===== config.mk =====
export PLATFORM = ihp-sg13g2
export DESIGN_NAME = writeback_arbiter_flat
export DESIGN_NICKNAME = d
export VERILOG_FILES = /design/src/rtl/writeback_arbiter_pkg.sv /design/src/rtl/writeback_arbiter_if.sv /design/src/rtl/writeback_arbiter_fifo.sv /design/src/rtl/writeback_arbiter.sv /design/src/flat_wrapper.sv
export SDC_FILE = /design/constraint.sdc
export NUM_CORES = 1
export LEC_CHECK = 0
export BUFFER_PORTS_ARGS = -buffer_cell sg13g2_buf_2
export CAP_MARGIN = 20
export CORE_MARGIN = 20
export CORE_UTILIZATION = 61
export DETAILED_ROUTE_END_ITERATION = 12
export GPL_ROUTABILITY_DRIVEN = 0
export HOLD_SLACK_MARGIN = 0.12
export PLACE_DENSITY = 0.85
export SETUP_SLACK_MARGIN = 0.5
export SLEW_MARGIN = 5
export SYNTH_ARGS = -nofsm -noshare
export SYNTH_HDL_FRONTEND = slang
export SYNTH_SLANG_ARGS = --single-unit

===== constraint.sdc =====
create_clock -name clock -period 2.75 [get_ports clock]
set_clock_uncertainty 0.2 [all_clocks]
set_input_delay 0.4125 -clock clock [delete_from_list [all_inputs] [get_ports clock]]
set_output_delay 0.4125 -clock clock [all_outputs]
set_load 0.02 [all_outputs]

===== src/rtl/writeback_arbiter_pkg.sv =====
// Shared widths, the pending-write record and default sizing for the MIPS32 writeback path.
package mips32_pkg;

    localparam int REG_ADDR_W      = 5;
    localparam int DATA_W          = 32;
    localparam int WB_DEPTH        = 4;
    localparam int WB_STARVE_LIMIT = 8;

    typedef struct packed {
        logic [REG_ADDR_W-1:0] regno;
        logic [DATA_W-1:0]     data;
    } wb_entry_t;

    typedef enum logic [1:0] {
        SEL_NONE,
        SEL_ALU,
        SEL_FIFO
    } wb_sel_e;

endpackage


===== src/rtl/writeback_arbiter_if.sv =====
// Bundle of ALU/MDU result inputs, register-file write port and forwarding query for the arbiter.
interface writeback_arbiter_if;
    import mips32_pkg::*;

    logic                  alu_valid;
    logic [REG_ADDR_W-1:0] alu_reg;
    logic [DATA_W-1:0]     alu_data;
    logic                  mdu_valid;
    logic [REG_ADDR_W-1:0] mdu_reg;
    logic [DATA_W-1:0]     mdu_data;
    logic                  mdu_ready;
    logic                  alu_stall;
    logic                  RegWrite;
    logic [REG_ADDR_W-1:0] WriteReg;
    logic [DATA_W-1:0]     WriteData;
    logic [REG_ADDR_W-1:0] byp_reg;
    logic                  byp_hit;
    logic [DATA_W-1:0]     byp_data;

    modport master (
        output alu_valid, alu_reg, alu_data, mdu_valid, mdu_reg, mdu_data, byp_reg,
        input  mdu_ready, alu_stall, RegWrite, WriteReg, WriteData, byp_hit, byp_data
    );

    modport slave (
        input  alu_valid, alu_reg, alu_data, mdu_valid, mdu_reg, mdu_data, byp_reg,
        output mdu_ready, alu_stall, RegWrite, WriteReg, WriteData, byp_hit, byp_data
    );

endinterface


===== src/rtl/writeback_arbiter_fifo.sv =====
// In-order queue of pending MDU results; also exposes every slot ordered oldest-first
// so the parent can search pending writes without knowing the pointer layout.
module wb_fifo
    import mips32_pkg::*;
#(
    parameter int DEPTH = WB_DEPTH
) (
    input  logic                           clock,
    input  logic                           reset_n,
    input  logic                           i_push,
    input  logic                           i_pop,
    input  wb_entry_t                      i_push_entry,
    output wb_entry_t                      o_head,
    output logic [$clog2(DEPTH+1)-1:0]     o_count,
    output logic [DEPTH-1:0]               o_age_valid,
    output wb_entry_t [DEPTH-1:0]          o_age_entry
);
    localparam int PTR_W = $clog2(DEPTH);
    localparam int CNT_W = $clog2(DEPTH + 1);

    wb_entry_t        r_mem [DEPTH];
    logic [PTR_W-1:0] r_rptr;
    logic [PTR_W-1:0] r_wptr;
    logic [CNT_W-1:0] r_count;

    always_ff @(posedge clock) begin
        if (!reset_n) begin
            r_rptr  <= '0;
            r_wptr  <= '0;
            r_count <= '0;
        end else begin
            if (i_push) r_wptr <= r_wptr + PTR_W'(1);
            if (i_pop)  r_rptr <= r_rptr + PTR_W'(1);
            case ({i_push, i_pop})
                2'b10:   r_count <= r_count + CNT_W'(1);
                2'b01:   r_count <= r_count - CNT_W'(1);
                default: r_count <= r_count;
            endcase
        end
    end

    // Storage is not reset: slots only become visible through the count.
    always_ff @(posedge clock) begin
        if (i_push) r_mem[r_wptr] <= i_push_entry;
    end

    always_comb begin
        o_age_valid = '0;
        o_age_entry = '0;
        for (int i = 0; i < DEPTH; i++) begin
            o_age_entry[i] = r_mem[r_rptr + PTR_W'(i)];
            o_age_valid[i] = (CNT_W'(i) < r_count);
        end
    end

    assign o_head  = r_mem[r_rptr];
    assign o_count = r_count;

endmodule


===== src/rtl/writeback_arbiter.sv =====
// Writeback arbiter: ALU results win the register-file port, MDU results queue in wb_fifo,
// and a starve counter forces the queue head through. WRITEBACK_BYPASS_EN adds a pending-write search.
module writeback_arbiter
    import mips32_pkg::*;
#(
    parameter int DEPTH        = WB_DEPTH,
    parameter int STARVE_LIMIT = WB_STARVE_LIMIT
) (
    input  logic               clock,
    input  logic               reset_n,
    writeback_arbiter_if.slave bus
);
    localparam int         CNT_W      = $clog2(DEPTH + 1);
    localparam logic [3:0] STARVE_MAX = 4'(STARVE_LIMIT);

    logic [CNT_W-1:0]      w_count;
    logic [DEPTH-1:0]      w_age_valid;
    wb_entry_t [DEPTH-1:0] w_age_entry;
    wb_entry_t             w_head;
    wb_entry_t             w_push_entry;
    wb_entry_t             w_sel_entry;
    wb_sel_e               w_sel;
    logic                  w_fifo_nempty;
    logic                  w_mdu_ready;
    logic                  w_push;
    logic                  w_pop;
    logic                  w_alu_ok;
    logic [3:0]            r_starve;
    logic [3:0]            w_starve_nxt;
    logic                  r_alu_stall;
    logic                  w_stall_nxt;
    logic                  r_wr_en_p1;
    logic [REG_ADDR_W-1:0] r_wr_reg_p1;
    logic [DATA_W-1:0]     r_wr_data_p1;

    assign w_fifo_nempty = (w_count != '0);
    assign w_mdu_ready   = (w_count < CNT_W'(DEPTH));
    // Writes to $zero are accepted on the handshake but never queued.
    assign w_push        = bus.mdu_valid && w_mdu_ready && (bus.mdu_reg != '0);
    assign w_alu_ok      = bus.alu_valid && (bus.alu_reg != '0) && !r_alu_stall;
    assign w_push_entry  = '{regno: bus.mdu_reg, data: bus.mdu_data};
    assign w_pop         = (w_sel == SEL_FIFO);

    wb_fifo #(.DEPTH(DEPTH)) u_fifo (
        .clock        (clock),
        .reset_n      (reset_n),
        .i_push       (w_push),
        .i_pop        (w_pop),
        .i_push_entry (w_push_entry),
        .o_head       (w_head),
        .o_count      (w_count),
        .o_age_valid  (w_age_valid),
        .o_age_entry  (w_age_entry)
    );

    // Stage p0: choose the source for this cycle's write.
    always_comb begin
        w_sel       = SEL_NONE;
        w_sel_entry = '0;
        if (r_alu_stall && w_fifo_nempty) begin
            w_sel       = SEL_FIFO;
            w_sel_entry = w_head;
        end else if (w_alu_ok) begin
            w_sel       = SEL_ALU;
            w_sel_entry = '{regno: bus.alu_reg, data: bus.alu_data};
        end else if (w_fifo_nempty) begin
            w_sel       = SEL_FIFO;
            w_sel_entry = w_head;
        end
    end

    always_comb begin
        w_starve_nxt = r_starve;
        if (w_pop || !w_fifo_nempty) begin
            w_starve_nxt = '0;
        end else if ((w_sel == SEL_ALU) && (r_starve < STARVE_MAX)) begin
            w_starve_nxt = r_starve + 4'd1;
        end
    end

    // Only the transition onto the limit raises the stall, so a saturated counter pulses once.
    assign w_stall_nxt = (w_starve_nxt == STARVE_MAX) && (r_starve != STARVE_MAX);

    always_ff @(posedge clock) begin
        if (!reset_n) begin
            r_starve    <= '0;
            r_alu_stall <= 1'b0;
        end else begin
            r_starve    <= w_starve_nxt;
            r_alu_stall <= w_stall_nxt;
        end
    end

    // Stage p1: registered register-file write port; address/data hold when idle.
    always_ff @(posedge clock) begin
        if (!reset_n) begin
            r_wr_en_p1   <= 1'b0;
            r_wr_reg_p1  <= '0;
            r_wr_data_p1 <= '0;
        end else begin
            r_wr_en_p1 <= (w_sel != SEL_NONE);
            if (w_sel != SEL_NONE) begin
                r_wr_reg_p1  <= w_sel_entry.regno;
                r_wr_data_p1 <= w_sel_entry.data;
            end
        end
    end

    assign bus.mdu_ready = w_mdu_ready;
    assign bus.alu_stall = r_alu_stall;
    assign bus.RegWrite  = r_wr_en_p1;
    assign bus.WriteReg  = r_wr_reg_p1;
    assign bus.WriteData = r_wr_data_p1;

`ifdef WRITEBACK_BYPASS_EN
    logic              w_byp_hit;
    logic [DATA_W-1:0] w_byp_data;

    // Later (younger) matches overwrite earlier ones; the output register is oldest of all.
    always_comb begin
        w_byp_hit  = 1'b0;
        w_byp_data = '0;
        if (bus.byp_reg != '0) begin
            if (r_wr_en_p1 && (r_wr_reg_p1 == bus.byp_reg)) begin
                w_byp_hit  = 1'b1;
                w_byp_data = r_wr_data_p1;
            end
            for (int i = 0; i < DEPTH; i++) begin
                if (w_age_valid[i] && (w_age_entry[i].regno == bus.byp_reg)) begin
                    w_byp_hit  = 1'b1;
                    w_byp_data = w_age_entry[i].data;
                end
            end
        end
    end

    assign bus.byp_hit  = w_byp_hit;
    assign bus.byp_data = w_byp_data;
`else
    logic w_unused_byp;
    assign w_unused_byp = ^{bus.byp_reg, w_age_valid, w_age_entry};
    assign bus.byp_hit  = 1'b0;
    assign bus.byp_data = '0;
`endif

endmodule


===== src/flat_wrapper.sv =====
// flat-port wrapper written by rule: the top's interface ports become plain ports
module writeback_arbiter_flat import mips32_pkg::*;
#(
    parameter int DEPTH        = WB_DEPTH,
    parameter int STARVE_LIMIT = WB_STARVE_LIMIT
)
  (clock, reset_n, bus_alu_valid, bus_alu_reg, bus_alu_data, bus_mdu_valid, bus_mdu_reg, bus_mdu_data, bus_byp_reg, bus_mdu_ready, bus_alu_stall, bus_RegWrite, bus_WriteReg, bus_WriteData, bus_byp_hit, bus_byp_data);
  writeback_arbiter_if bus_i ();
  input  logic clock;
  input  logic reset_n;
  input wire logic [$bits(bus_i.alu_valid)-1:0] bus_alu_valid;
  input wire logic [$bits(bus_i.alu_reg)-1:0] bus_alu_reg;
  input wire logic [$bits(bus_i.alu_data)-1:0] bus_alu_data;
  input wire logic [$bits(bus_i.mdu_valid)-1:0] bus_mdu_valid;
  input wire logic [$bits(bus_i.mdu_reg)-1:0] bus_mdu_reg;
  input wire logic [$bits(bus_i.mdu_data)-1:0] bus_mdu_data;
  input wire logic [$bits(bus_i.byp_reg)-1:0] bus_byp_reg;
  output wire logic [$bits(bus_i.mdu_ready)-1:0] bus_mdu_ready;
  output wire logic [$bits(bus_i.alu_stall)-1:0] bus_alu_stall;
  output wire logic [$bits(bus_i.RegWrite)-1:0] bus_RegWrite;
  output wire logic [$bits(bus_i.WriteReg)-1:0] bus_WriteReg;
  output wire logic [$bits(bus_i.WriteData)-1:0] bus_WriteData;
  output wire logic [$bits(bus_i.byp_hit)-1:0] bus_byp_hit;
  output wire logic [$bits(bus_i.byp_data)-1:0] bus_byp_data;
  assign bus_i.alu_valid = bus_alu_valid;
  assign bus_i.alu_reg = bus_alu_reg;
  assign bus_i.alu_data = bus_alu_data;
  assign bus_i.mdu_valid = bus_mdu_valid;
  assign bus_i.mdu_reg = bus_mdu_reg;
  assign bus_i.mdu_data = bus_mdu_data;
  assign bus_i.byp_reg = bus_byp_reg;
  assign bus_mdu_ready = bus_i.mdu_ready;
  assign bus_alu_stall = bus_i.alu_stall;
  assign bus_RegWrite = bus_i.RegWrite;
  assign bus_WriteReg = bus_i.WriteReg;
  assign bus_WriteData = bus_i.WriteData;
  assign bus_byp_hit = bus_i.byp_hit;
  assign bus_byp_data = bus_i.byp_data;
  writeback_arbiter #(.DEPTH(DEPTH), .STARVE_LIMIT(STARVE_LIMIT)) u_core (.clock(clock), .reset_n(reset_n), .bus(bus_i));
endmodule

==> results of run 1 <==
## final timing paths
check,from,end,depth (start not counted)
worst max register to register,u_core.u_fifo.o_count[2],u_core.u_fifo.r_mem[1][7],6
worst min-delay path,u_core.u_fifo.r_mem[1][2],u_core.u_fifo.r_mem[1][2],1
worst max-delay path,bus_alu_reg[3],u_core.bus.WriteData[21],9
worst min register to register,u_core.u_fifo.r_mem[1][2],u_core.u_fifo.r_mem[1][2],1
## flip-flops by register name, summed over array words and instances (netlist names), named ones only
name                   flops
u_core.u_fifo.r_mem      148
u_core.bus.WriteData      32
u_core.bus.WriteReg        5
u_core.r_starve            4
u_core.u_fifo.o_count      3
u_core.u_fifo.r_rptr       2
u_core.u_fifo.r_wptr       2
u_core.bus.RegWrite        1
u_core.bus.alu_stall       1
## power breakdown
part / total, W / switching (W) / internal (W)
logic: 0.00132 / 0.000515 / 0.000800
clock network: 0.00261 / 0.000879 / 0.00174
registers: 0.00519 / 0.000269 / 0.00492
total: 0.00912 / 0.00166 / 0.00746
## layer usage
layer / track usage, % / vias up / routed length (um)
Metal1: - / 3352 / -
Metal2: 26.7 / 2915 / 18200
Metal3: 15.8 / 79 / 14000
Metal4: 0.126 / 0 / 479
Metal5: 0 / - / 0
## cells by family after synthesis
group | share of synthesized area [%]
xor+xnor | 0.343
simple gates | 4.16
compound gates | 6.79
other cells | 0.0858
buf+inv | 6.21
mux | 24.5
flops | 57.9
## through the flow
step	hold WS [ps]	cells	setup WS (ps)	cell area, um^2
floorplan	79.6	914	1250	18600
global placement	90.9	1010	647	19100
detailed placement	96.7	1010	671	19100
CTS	120	1163	622	22300
global route	123	1163	511	22300
finish	117	1163	596	22300
## cell type report
type | instances | area [um^2] | area share (%)
Sequential cell | 200 | 9800 | 44.0
Multi-Input combinational cell | 387 | 6060 | 27.2
Timing Repair Buffer | 275 | 3100 | 13.9
Tie cell | 233 | 1690 | 7.60
Clock buffer | 49 | 1500 | 6.76
Inverter | 11 | 59.9 | 0.269
Clock inverter | 8 | 43.5 | 0.196
## critical path: cells and delay by family
kind | cells | cell delay (ps)
buffers and inverters | 5 | 1190
AO/OA/AOI/OAI | 3 | 390
AND/OR/NAND/NOR | 1 | 200
## cells in the mapped netlist, drive strengths merged (3+ instances only)
master  instances  share of area (%)
a221oi          7               0.60
buf            83                5.9
nor4            3               0.26
nor3            6               0.36
o21ai          40                2.1
nor2           11               0.49
a21oi          72                3.9
and2           33                1.8
nand3           6               0.32
dfrbpq        200                 58
nand3b          3               0.23
inv            11               0.35
xnor2           3               0.26
mux2          150                 16
nand2           6               0.26
mux4           37                8.3
==> results.json, run 1 <==
{
  "crit_chain": "dlygate4sd3_1 -> buf_2 -> nor3_1 -> a21o_1 -> buf_2 -> buf_1 -> o21ai_1 -> dlygate4sd3_1 -> a21oi_1",
  "hold_violations": 0,
  "die_x_um": 207,
  "hpwlAfterDp_um": 22400,
  "tritoncts": "done",
  "drt-initial-drc-count": 275,
  "critPathKind": "in2reg",
  "postCtsSetupBuffers": 0,
  "placeableCoreArea_mm2": 0.0270,
  "max_slew_margin_pct": 81.3,
  "slowest_stage": "dlygate4sd3_1",
  "clock_path_buffers": 3,
  "cp-end-kind": "flip-flop",
  "ir_worst_vdd_uv": 3800,
  "post-route-period-util_pct": 78.3,
  "num_vias": 6346,
  "ctsHoldBuffers": 96,
  "ys_types": 34,
  "netlist_instances": 683,
  "wirelength_um": 32600,
  "root_buffer": "buf_8",
  "cp.arrival_ps": 2200,
  "finalCriticalPeriod_ps": 2150,
  "grt_pass1_vias": 6920,
  "drive_above_1_share_pct": 16.2,
  "viasPerCell": 5.46,
  "groute.usage.overall_pct": 10.3,
  "die_h_um": 207,
  "clock-sinks": 200,
  "tightest_slew_ps": 468,
  "final_net_count": 1240,
  "synth_flop_cell": "dfrbpq_1",
  "ys_seq_area_share_pct": 57.9,
  "overflow": 0,
  "nFillCells": 856,
  "setup_viol": 0,
  "port_buffers": 117,
  "layout_common_cells": "dfrbpq_1 (200), tiehi (200), mux2_1 (140), buf_2 (123), dlygate4sd3_1 (96)",
  "slowest_delay_ps": 380,
  "synth-warning-count": 1,
  "status": "finished, violations left",
  "max-cap-violations": 0,
  "pin_count": 156,
  "hold_path_class": "reg2reg",
  "rsz0062_at_grt": "false",
  "cts-buffers-inserted": 49,
  "leakagePower_nw": 502,
  "postCtsResizedCells": 0,
  "utilization_pct": 82.4,
  "cts_max_level": 5,
  "drv_slew": 0,
  "grt_start_max_net_pins": 17,
  "drtPass1Iterations": 4,
  "synth-seq-cells": 200,
  "clock_latency_ps": 370,
  "grt_antenna_before_repair": 0,
  "p_total_w": 0.00912,
  "violations": "max-fanout violations",
  "required_ps": 2800,
  "path_max_fanout": 8,
  "finalSetupTns_ps": 0,
  "dieArea_mm2": 0.0427,
  "clkTransAtPathRegs_ps": 30,
  "p_per_area_mw_per_mm2": 410,
  "synth_area_per_cell_um2": 24.8,
  "initial_core_util_pct": 62.7,
  "antenna_cells": 0,
  "area_growth_pct": 31.5,
  "timing.fmax_ghz": 0.464,
  "reg2reg_slack_ps": 640,
  "grt_pass1_wl_um": 49600,
  "detail_route.wl_per_cell_um": 28.1,
  "critPathLaunchType": "input port",
  "final_antenna_net_count": 0,
  "taps": 0,
  "drcViolationCount": 0,
  "drv_fanout": 1,
  "rows": 43,
  "syn-cell-area_mm2": 0.0169
}
No activity file was read; power rests on OpenSTA's default activity.
==> run 2: changes to the inputs <==
--- a/config.mk
+++ b/config.mk
@@ -8,11 +8,11 @@
 export BUFFER_PORTS_ARGS = -buffer_cell sg13g2_buf_2
 export CAP_MARGIN = 20
 export CORE_MARGIN = 20
-export CORE_UTILIZATION = 61
+export CORE_UTILIZATION = 57
 export DETAILED_ROUTE_END_ITERATION = 12
 export GPL_ROUTABILITY_DRIVEN = 0
 export HOLD_SLACK_MARGIN = 0.12
-export PLACE_DENSITY = 0.85
+export PLACE_DENSITY = 0.79
 export SETUP_SLACK_MARGIN = 0.5
 export SLEW_MARGIN = 5
 export SYNTH_ARGS = -nofsm -noshare
==> constraint.sdc (replaced) <==
create_clock -name clock -period 2.25 [get_ports clock]
set_clock_uncertainty 0.2 [all_clocks]
set_input_delay 0.3375 -clock clock [delete_from_list [all_inputs] [get_ports clock]]
set_output_delay 0.3375 -clock clock [all_outputs]
set_load 0.02 [all_outputs]
==> run 2 against run 1 <==
The flow still finishes with violations (max-fanout violations). Utilization fell by 3.9 points. Sequential cell count stayed put. Clock power is 23% higher. Via count fell by 0.38%. Largest power group unchanged. Highest routed layer is now Metal5.
==> results.json, run 2 (synthesized netlist as in run 1, its figures left out) <==
{
  "clock-sinks": 200,
  "multi_input_area_mm2": 0.00607,
  "die_h_um": 212,
  "grt_start_max_net_pins": 17,
  "p_per_area_mw_per_mm2": 497,
  "die_x_um": 212,
  "finalSetupTns_ps": 0,
  "pin_count": 156,
  "slowest_delay_ps": 360,
  "hold_path_class": "reg2reg",
  "final_net_count": 1258,
  "slowest_stage": "dlygate4sd3_1",
  "cp-end-kind": "flip-flop",
  "grt_antenna_before_repair": 0,
  "drv_fanout": 1,
  "critPathLaunchType": "input port",
  "hpwlAfterDp_um": 22800,
  "area_growth_pct": 32.7,
  "ir_worst_vdd_uv": 4310,
  "nFillCells": 1040,
  "drt-initial-drc-count": 268,
  "max-cap-violations": 0,
  "r2r_cells": 5,
  "cp.buffers_inverters": 4,
  "wl_metal4_um": 770,
  "wirelength_um": 32200,
  "required_ps": 2300,
  "utilization_pct": 78.6,
  "cts_max_level": 5,
  "pwr-share-seq_pct": 56.7,
  "critical_path_depth": 8,
  "taps": 0,
  "max_slew_margin_pct": 82.7,
  "grt_pass1_wl_um": 49800,
  "status": "finished, violations left",
  "viasPerCell": 5.35,
  "tightest_slew_ps": 435,
  "post-route-period-util_pct": 74.8,
  "crit_chain": "dlygate4sd3_1 -> buf_2 -> nor3_1 -> a21o_2 -> buf_1 -> buf_1 -> o21ai_1 -> a21oi_1",
  "largest_reg_flops": 148,
  "wirelength_metal2_um": 17900,
  "rsz0062_at_grt": "true",
  "clkTransAtPathRegs_ps": 30,
  "overflow": 0,
  "swShare_pct": 18.0,
  "grt_pass1_vias": 6967,
  "drv_slew": 0,
  "startpoint": "bus_alu_reg[0]",
  "hold_violations": 0,
  "port_buffers": 117,
  "layout_common_cells": "dfrbpq_1 (200), tiehi (200), mux2_1 (140), buf_2 (125), dlygate4sd3_1 (101)",
  "dieArea_mm2": 0.0451,
  "regMostFlops": "u_core.u_fifo.r_mem",
  "metal3_length_um": 13500,
  "critPathKind": "in2reg",
  "power_frac_comb_pct": 14.6,
  "intPower_w": 0.00914,
  "endpoint": "u_core.bus.WriteData[8]",
  "violations": "max-fanout violations",
  "num_vias": 6322,
  "antenna_cells": 0,
  "groute.usage.overall_pct": 9.62,
  "placed_cell_area_mm2": 0.0192,
  "p_switching_w": 0.00201,
  "drive_above_1_share_pct": 16.3,
  "finalCriticalPeriod_ps": 1680,
  "reg2reg_slack_ps": 610,
  "final_antenna_net_count": 0,
  "final_design_area_no_fill_mm2": 0.0225,
  "cpMostUsedCell": "buf_1",
  "path_max_fanout": 7,
  "detail_route.wl_per_cell_um": 27.3,
  "drcViolationCount": 0,
  "clock_path_buffers": 3,
  "initial_core_util_pct": 59.2,
  "cp.arrival_ps": 1740,
  "cts-buffers-inserted": 49,
  "leakagePower_nw": 580,
  "tritoncts": "done",
  "root_buffer": "buf_8",
  "placeableCoreArea_mm2": 0.0286,
  "rows": 44,
  "drtPass1Iterations": 4,
  "p_clk_share_pct": 28.7,
  "setup_viol": 0,
  "timing.fmax_ghz": 0.594,
  "worstReg2RegEnd": "u_core.bus.WriteData[9]",
  "crit_family": "buffers and inverters",
  "clock_latency_ps": 380,
  "regArea_mm2": 0.00980
}
[run 2: cell count changes in the layout (fill, tap and decap cells not counted), sizes merged]
| cell | delta |
|---|---|
| dlygate4sd3 | +5 |
| buf | +13 |
[run 2: power by group through the flow]
stage                     registers, W  logic [W]  clock network, W
final                          0.00633    0.00163           0.00320
after global routing           0.00640    0.00177           0.00337
after CTS                      0.00633    0.00162           0.00322
after detailed placement       0.00637    0.00142                 0
after global placement         0.00635    0.00139                 0
after floorplan                0.00629    0.00111                 0
[run 2: final cells by class]
type	count	share of cell area [%]
clock buffer	49	6.70
clock inverter	8	0.194
inverter	11	0.267
multi-input combinational	387	27.0
sequential	200	43.6
tie	233	7.53
timing repair buffer	293	14.6
[run 2: metal layers]
| metal | track usage (%) | vias up | part of all wire (%) |
|---|---|---|---|
| Metal5 | 0 | - | 0.012 |
| Metal1 | - | 3411 | - |
| Metal4 | 0.276 | 2 | 2.4 |
| Metal3 | 14.3 | 111 | 42 |
| Metal2 | 25.2 | 2798 | 56 |
[run 2: timing repair]
action,4_1_cts,5_1_grt
setup endpoints to repair,0,39
gates resized for setup,0,6
hold buffers,101,0
setup buffers,0,0
endpoints found under the hold margin,191,0
[run 2: how the worst min path moves through the flow]
stage,start,depth (start not counted),end
after floorplan,u_core.r_starve[2],2,u_core.bus.alu_stall
after global placement,u_core.r_starve[2],2,u_core.bus.alu_stall
after detailed placement,u_core.r_starve[2],2,u_core.bus.alu_stall
after CTS,u_core.u_fifo.r_mem[2][15],1,u_core.u_fifo.r_mem[2][15]
after global routing,u_core.u_fifo.r_mem[0][3],1,u_core.u_fifo.r_mem[0][3]
final,u_core.bus.WriteReg[0],2,u_core.bus.WriteReg[0]
[run 2: metrics by stage]
| step | std cells | hold WS, ps | setup slack (ps) | total power, W |
|---|---|---|---|---|
| after floorplan | 914 | 79.6 | 830 | 0.00740 |
| after global placement | 1023 | 90.9 | 452 | 0.00774 |
| after detailed placement | 1023 | 101 | 426 | 0.00779 |
| after CTS | 1181 | 120 | 517 | 0.0112 |
| after global routing | 1181 | 127 | 493 | 0.0115 |
| final | 1181 | 108 | 566 | 0.0112 |
[run 2: tightest hold or removal path: stages, from the launching register on]
cell	delay, ps
dfrbpq_1	180
inv_1	30
a221oi_1	60
==> run 3: changes to the inputs <==
--- a/config.mk
+++ b/config.mk
@@ -5,6 +5,7 @@
 export SDC_FILE = /design/constraint.sdc
 export NUM_CORES = 1
 export LEC_CHECK = 0
+export ABC_AREA = 1
 export BUFFER_PORTS_ARGS = -buffer_cell sg13g2_buf_2
 export CAP_MARGIN = 20
 export CORE_MARGIN = 20
==> constraint.sdc (replaced) <==
create_clock -name clock -period 1.7 [get_ports clock]
set_clock_uncertainty 0.2 [all_clocks]
set_input_delay 0.255 -clock clock [delete_from_list [all_inputs] [get_ports clock]]
set_output_delay 0.255 -clock clock [all_outputs]
set_load 0.02 [all_outputs]
==> run 3 against run 2 <==
The flow now stops in 5_1_grt. Synthesized area up 2.1%. Synthesized cell count grew 52%.
==> results.json, run 3 <==
{
  "synth-seq-cells": 200,
  "rows": 45,
  "synth_area_leader_cell": "dfrbpq_1",
  "tool.error": "[ERROR DPL-0038] Utilization greater than 100%, impossible to legalize",
  "synth.most_common_cell": "dfrbpq_1",
  "dp.cells": 1414,
  "ys_types": 30,
  "syn-cell-area_mm2": 0.0173,
  "synth_flop_cell": "dfrbpq_1",
  "netlist_instances": 1036,
  "synth-warning-count": 1,
  "port_buffers": 117,
  "synthTopCellsByArea": "dfrbpq_1 (57%), o21ai_1 (9.6%), nand2_1 (7.6%)",
  "clock_path_buffers": 3,
  "synthTopCellsByCount": "dfrbpq_1 (200), nand2_1 (182), o21ai_1 (182)",
  "die_h_um": 214,
  "hpwlAfterDp_um": 27200,
  "pin_count": 156,
  "grt_start_max_net_pins": 17,
  "status": "did not finish",
  "place_ws_ps": -148,
  "cts_max_level": 5,
  "postGrtWorstEndpoint": "u_core.u_fifo.r_mem[2][10]$_DFFE_PP_/D",
  "worstEndpointType": "register data pin",
  "die_x_um": 214,
  "clock-sinks": 200,
  "cts-buffers-inserted": 49,
  "initial_core_util_pct": 58.4,
  "root_buffer": "buf_8",
  "synth_top_area_share_pct": 56.7,
  "stop_stage": "5_1_grt",
  "ys_seq_area_share_pct": 56.7,
  "synth_area_per_cell_um2": 16.7
}
## run 3: kinds of logic after synthesis
family / Yosys count / share of synthesized area [%]
flops: 200 / 56.7
compound gates: 335 / 19.1
buf+inv: 179 / 9.13
mux: 1 / 0.105
other cells: 2 / 0.0840
simple gates: 317 / 14.6
xor+xnor: 2 / 0.168
## run 3: per-stage QoR
stage                     utilization [%]  TNS, ps  area, um^2
after floorplan                         -        0       19200
after global placement               68.4        0       20200
after detailed placement             68.6    -1960       20300
after CTS                            91.6        0       27100
## run 3: timing repair
action                     CTS
setup endpoints to repair  196
setup buffers               32
cloned                       0
hold buffers               227
resized for setup          181
pin swaps                   24
hold endpoints to repair   192
==> run 4: changes to the inputs <==
--- a/config.mk
+++ b/config.mk
@@ -9,12 +9,10 @@
 export BUFFER_PORTS_ARGS = -buffer_cell sg13g2_buf_2
 export CAP_MARGIN = 20
 export CORE_MARGIN = 20
-export CORE_UTILIZATION = 57
+export CORE_UTILIZATION = 40
 export DETAILED_ROUTE_END_ITERATION = 12
 export GPL_ROUTABILITY_DRIVEN = 0
-export HOLD_SLACK_MARGIN = 0.12
-export PLACE_DENSITY = 0.79
-export SETUP_SLACK_MARGIN = 0.5
+export PLACE_DENSITY_LB_ADDON = 0.15
 export SLEW_MARGIN = 5
 export SYNTH_ARGS = -nofsm -noshare
 export SYNTH_HDL_FRONTEND = slang
==> run 4 against run 3 <==
The flow now finishes, with violations (max-fanout violations). Synthesized cell count stayed put. Synthesized area stayed put.
==> results.json, run 4 <==
{
  "path_max_fanout": 6,
  "synth.most_common_cell": "dfrbpq_1",
  "drive_above_1_share_pct": 16.1,
  "synth_area_per_cell_um2": 16.7,
  "p_total_w": 0.0155,
  "drv_fanout": 1,
  "antenna_cells": 0,
  "synth-warning-count": 1,
  "timing.fmax_ghz": 0.641,
  "clkTransAtPathRegs_ps": 30,
  "critPathLaunchType": "input port",
  "regMostFlops": "u_core.u_fifo.r_mem",
  "placeableCoreArea_mm2": 0.0423,
  "dieArea_mm2": 0.0614,
  "clock-sinks": 200,
  "viasPerCell": 5.09,
  "post-route-period-util_pct": 91.7,
  "largest_reg_flops": 148,
  "r2r_cells": 8,
  "groute.usage.overall_pct": 7.58,
  "drv_slew": 0,
  "hold_depth": 4,
  "hold_path_class": "in2reg",
  "grt_start_max_net_pins": 17,
  "setup_viol": 0,
  "synth_area_leader_cell": "dfrbpq_1",
  "finalCriticalPeriod_ps": 1560,
  "synth_flop_cell": "dfrbpq_1",
  "grt_antenna_before_repair": 0,
  "area_growth_pct": 34.1,
  "leakagePower_nw": 1350,
  "ys_seq_area_share_pct": 56.7,
  "max-cap-violations": 0,
  "final_design_area_no_fill_mm2": 0.0232,
  "synth_top_area_share_pct": 56.7,
  "grt_pass1_wl_um": 54900,
  "drcViolationCount": 0,
  "detail_route.wl_per_cell_um": 22.7,
  "synthTopCellsByArea": "dfrbpq_1 (57%), o21ai_1 (9.6%), nand2_1 (7.6%)",
  "rsz0062_at_grt": "false",
  "tritoncts": "done",
  "num_vias": 7863,
  "finalSetupTns_ps": 0,
  "synth-seq-cells": 200,
  "taps": 0,
  "clock_latency_ps": 370,
  "tightest_slew_ps": 239,
  "root_buffer": "buf_8",
  "wirelength_um": 35100,
  "netlist_instances": 1036,
  "critPathKind": "in2reg",
  "status": "finished, violations left",
  "synthTopCellsByCount": "dfrbpq_1 (200), nand2_1 (182), o21ai_1 (182)",
  "port_buffers": 117,
  "die_h_um": 248,
  "ir_worst_vdd_uv": 13600,
  "postCtsSetupBuffers": 0,
  "violations": "max-fanout violations",
  "overflow": 0,
  "cp-end-kind": "flip-flop",
  "final_antenna_net_count": 0,
  "grt_pass1_vias": 8439,
  "layout_common_cells": "dfrbpq_1 (200), tiehi (200), nand2_1 (182), o21ai_1 (182), buf_2 (140)",
  "initial_core_util_pct": 40.8,
  "die_x_um": 248,
  "rows": 54,
  "cts-buffers-inserted": 49,
  "hpwlAfterDp_um": 26400,
  "place_ws_ps": -31.8,
  "whs_ps": 65.3,
  "max_slew_margin_pct": 90.5,
  "required_ps": 1730,
  "placed_cell_area_mm2": 0.0204,
  "ys_types": 30,
  "drtPass1Iterations": 4,
  "cp.arrival_ps": 1590,
  "syn-cell-area_mm2": 0.0173,
  "pin_count": 156,
  "cts_max_level": 5,
  "setup_ws_ps": 141,
  "clock_path_buffers": 3,
  "p_per_area_mw_per_mm2": 670,
  "final_net_count": 1621,
  "hold_violations": 0,
  "drt-initial-drc-count": 295
}
[run 4: cell counts after synthesis]
Identical to the previous run, type by type.
[run 4: logic make-up (layout without fill, tap and decap cells)]
logic type,Yosys count,in the layout,synth area share [%]
XOR/XNOR,2,2,0.168
multiplexers,1,1,0.105
AO/OA/AOI/OAI,335,335,19.1
flip-flops,200,200,56.7
buffers and inverters,179,456,9.13
AND/OR/NAND/NOR,317,317,14.6
other,2,233,0.0840
[run 4: what timing repair did]
| action | in CTS | in global routing |
|---|---|---|
| hold buffers | 75 | 0 |
| gates resized for setup | 0 | 2 |
| endpoints found under the hold margin | 193 | 0 |
| endpoints found under the setup margin | 0 | 5 |
[run 4: final timing paths]
check / startpoint / end / slack (ps)
max: bus_alu_reg[0] / u_core.u_fifo.r_rptr[1] / 140
max reg2reg: u_core.u_fifo.o_count[2] / u_core.u_fifo.r_mem[2][17] / 280
min: bus_alu_valid / u_core.bus.WriteReg[3] / 70
min reg2reg: u_core.u_fifo.r_mem[1][31] / u_core.u_fifo.r_mem[1][31] / 80
[run 4: power by group]
group          total, W  switching, W  internal (W)
sequential      0.00873      0.000452       0.00828
clock           0.00423       0.00142       0.00281
combinational   0.00255       0.00142       0.00113
total            0.0155       0.00329        0.0122
[run 4: worst max-delay path: stages]
cell and delay, ps:
dlygate4sd3_1 360, buf_2 90, nor2_2 60, nand3_1 140, a21oi_2 120, buf_1 180
buf_1 180, a21oi_1 90, nor3_1 120
[run 4: final cells by class]
cell class	instances	area, um^2
clock buffer	49	1500
clock inverter	8	43.5
fill	2347	19200
inverter	74	425
multi-input combinational	655	5890
sequential	200	9800
tie	233	1690
timing repair buffer	325	3820
[run 4: layer usage]
layer   share of wire [%]  global-route usage (%)  wire length [um]  vias up
Metal3                 46                    12.6             16000       74
Metal1                  -                       -                 -     4372
Metal4                1.1                  0.0994               394        0
Metal5                  0                       0                 0        -
Metal2                 53                    18.2             18700     3417
[run 4: metrics by stage]
step	instances	util (%)
6_report	1544	54.7
5_1_grt	1544	54.7
4_1_cts	1544	54.7
3_5_place_dp	1412	48.2
3_3_place_gp	1411	48.2
2_1_floorplan	1267	-
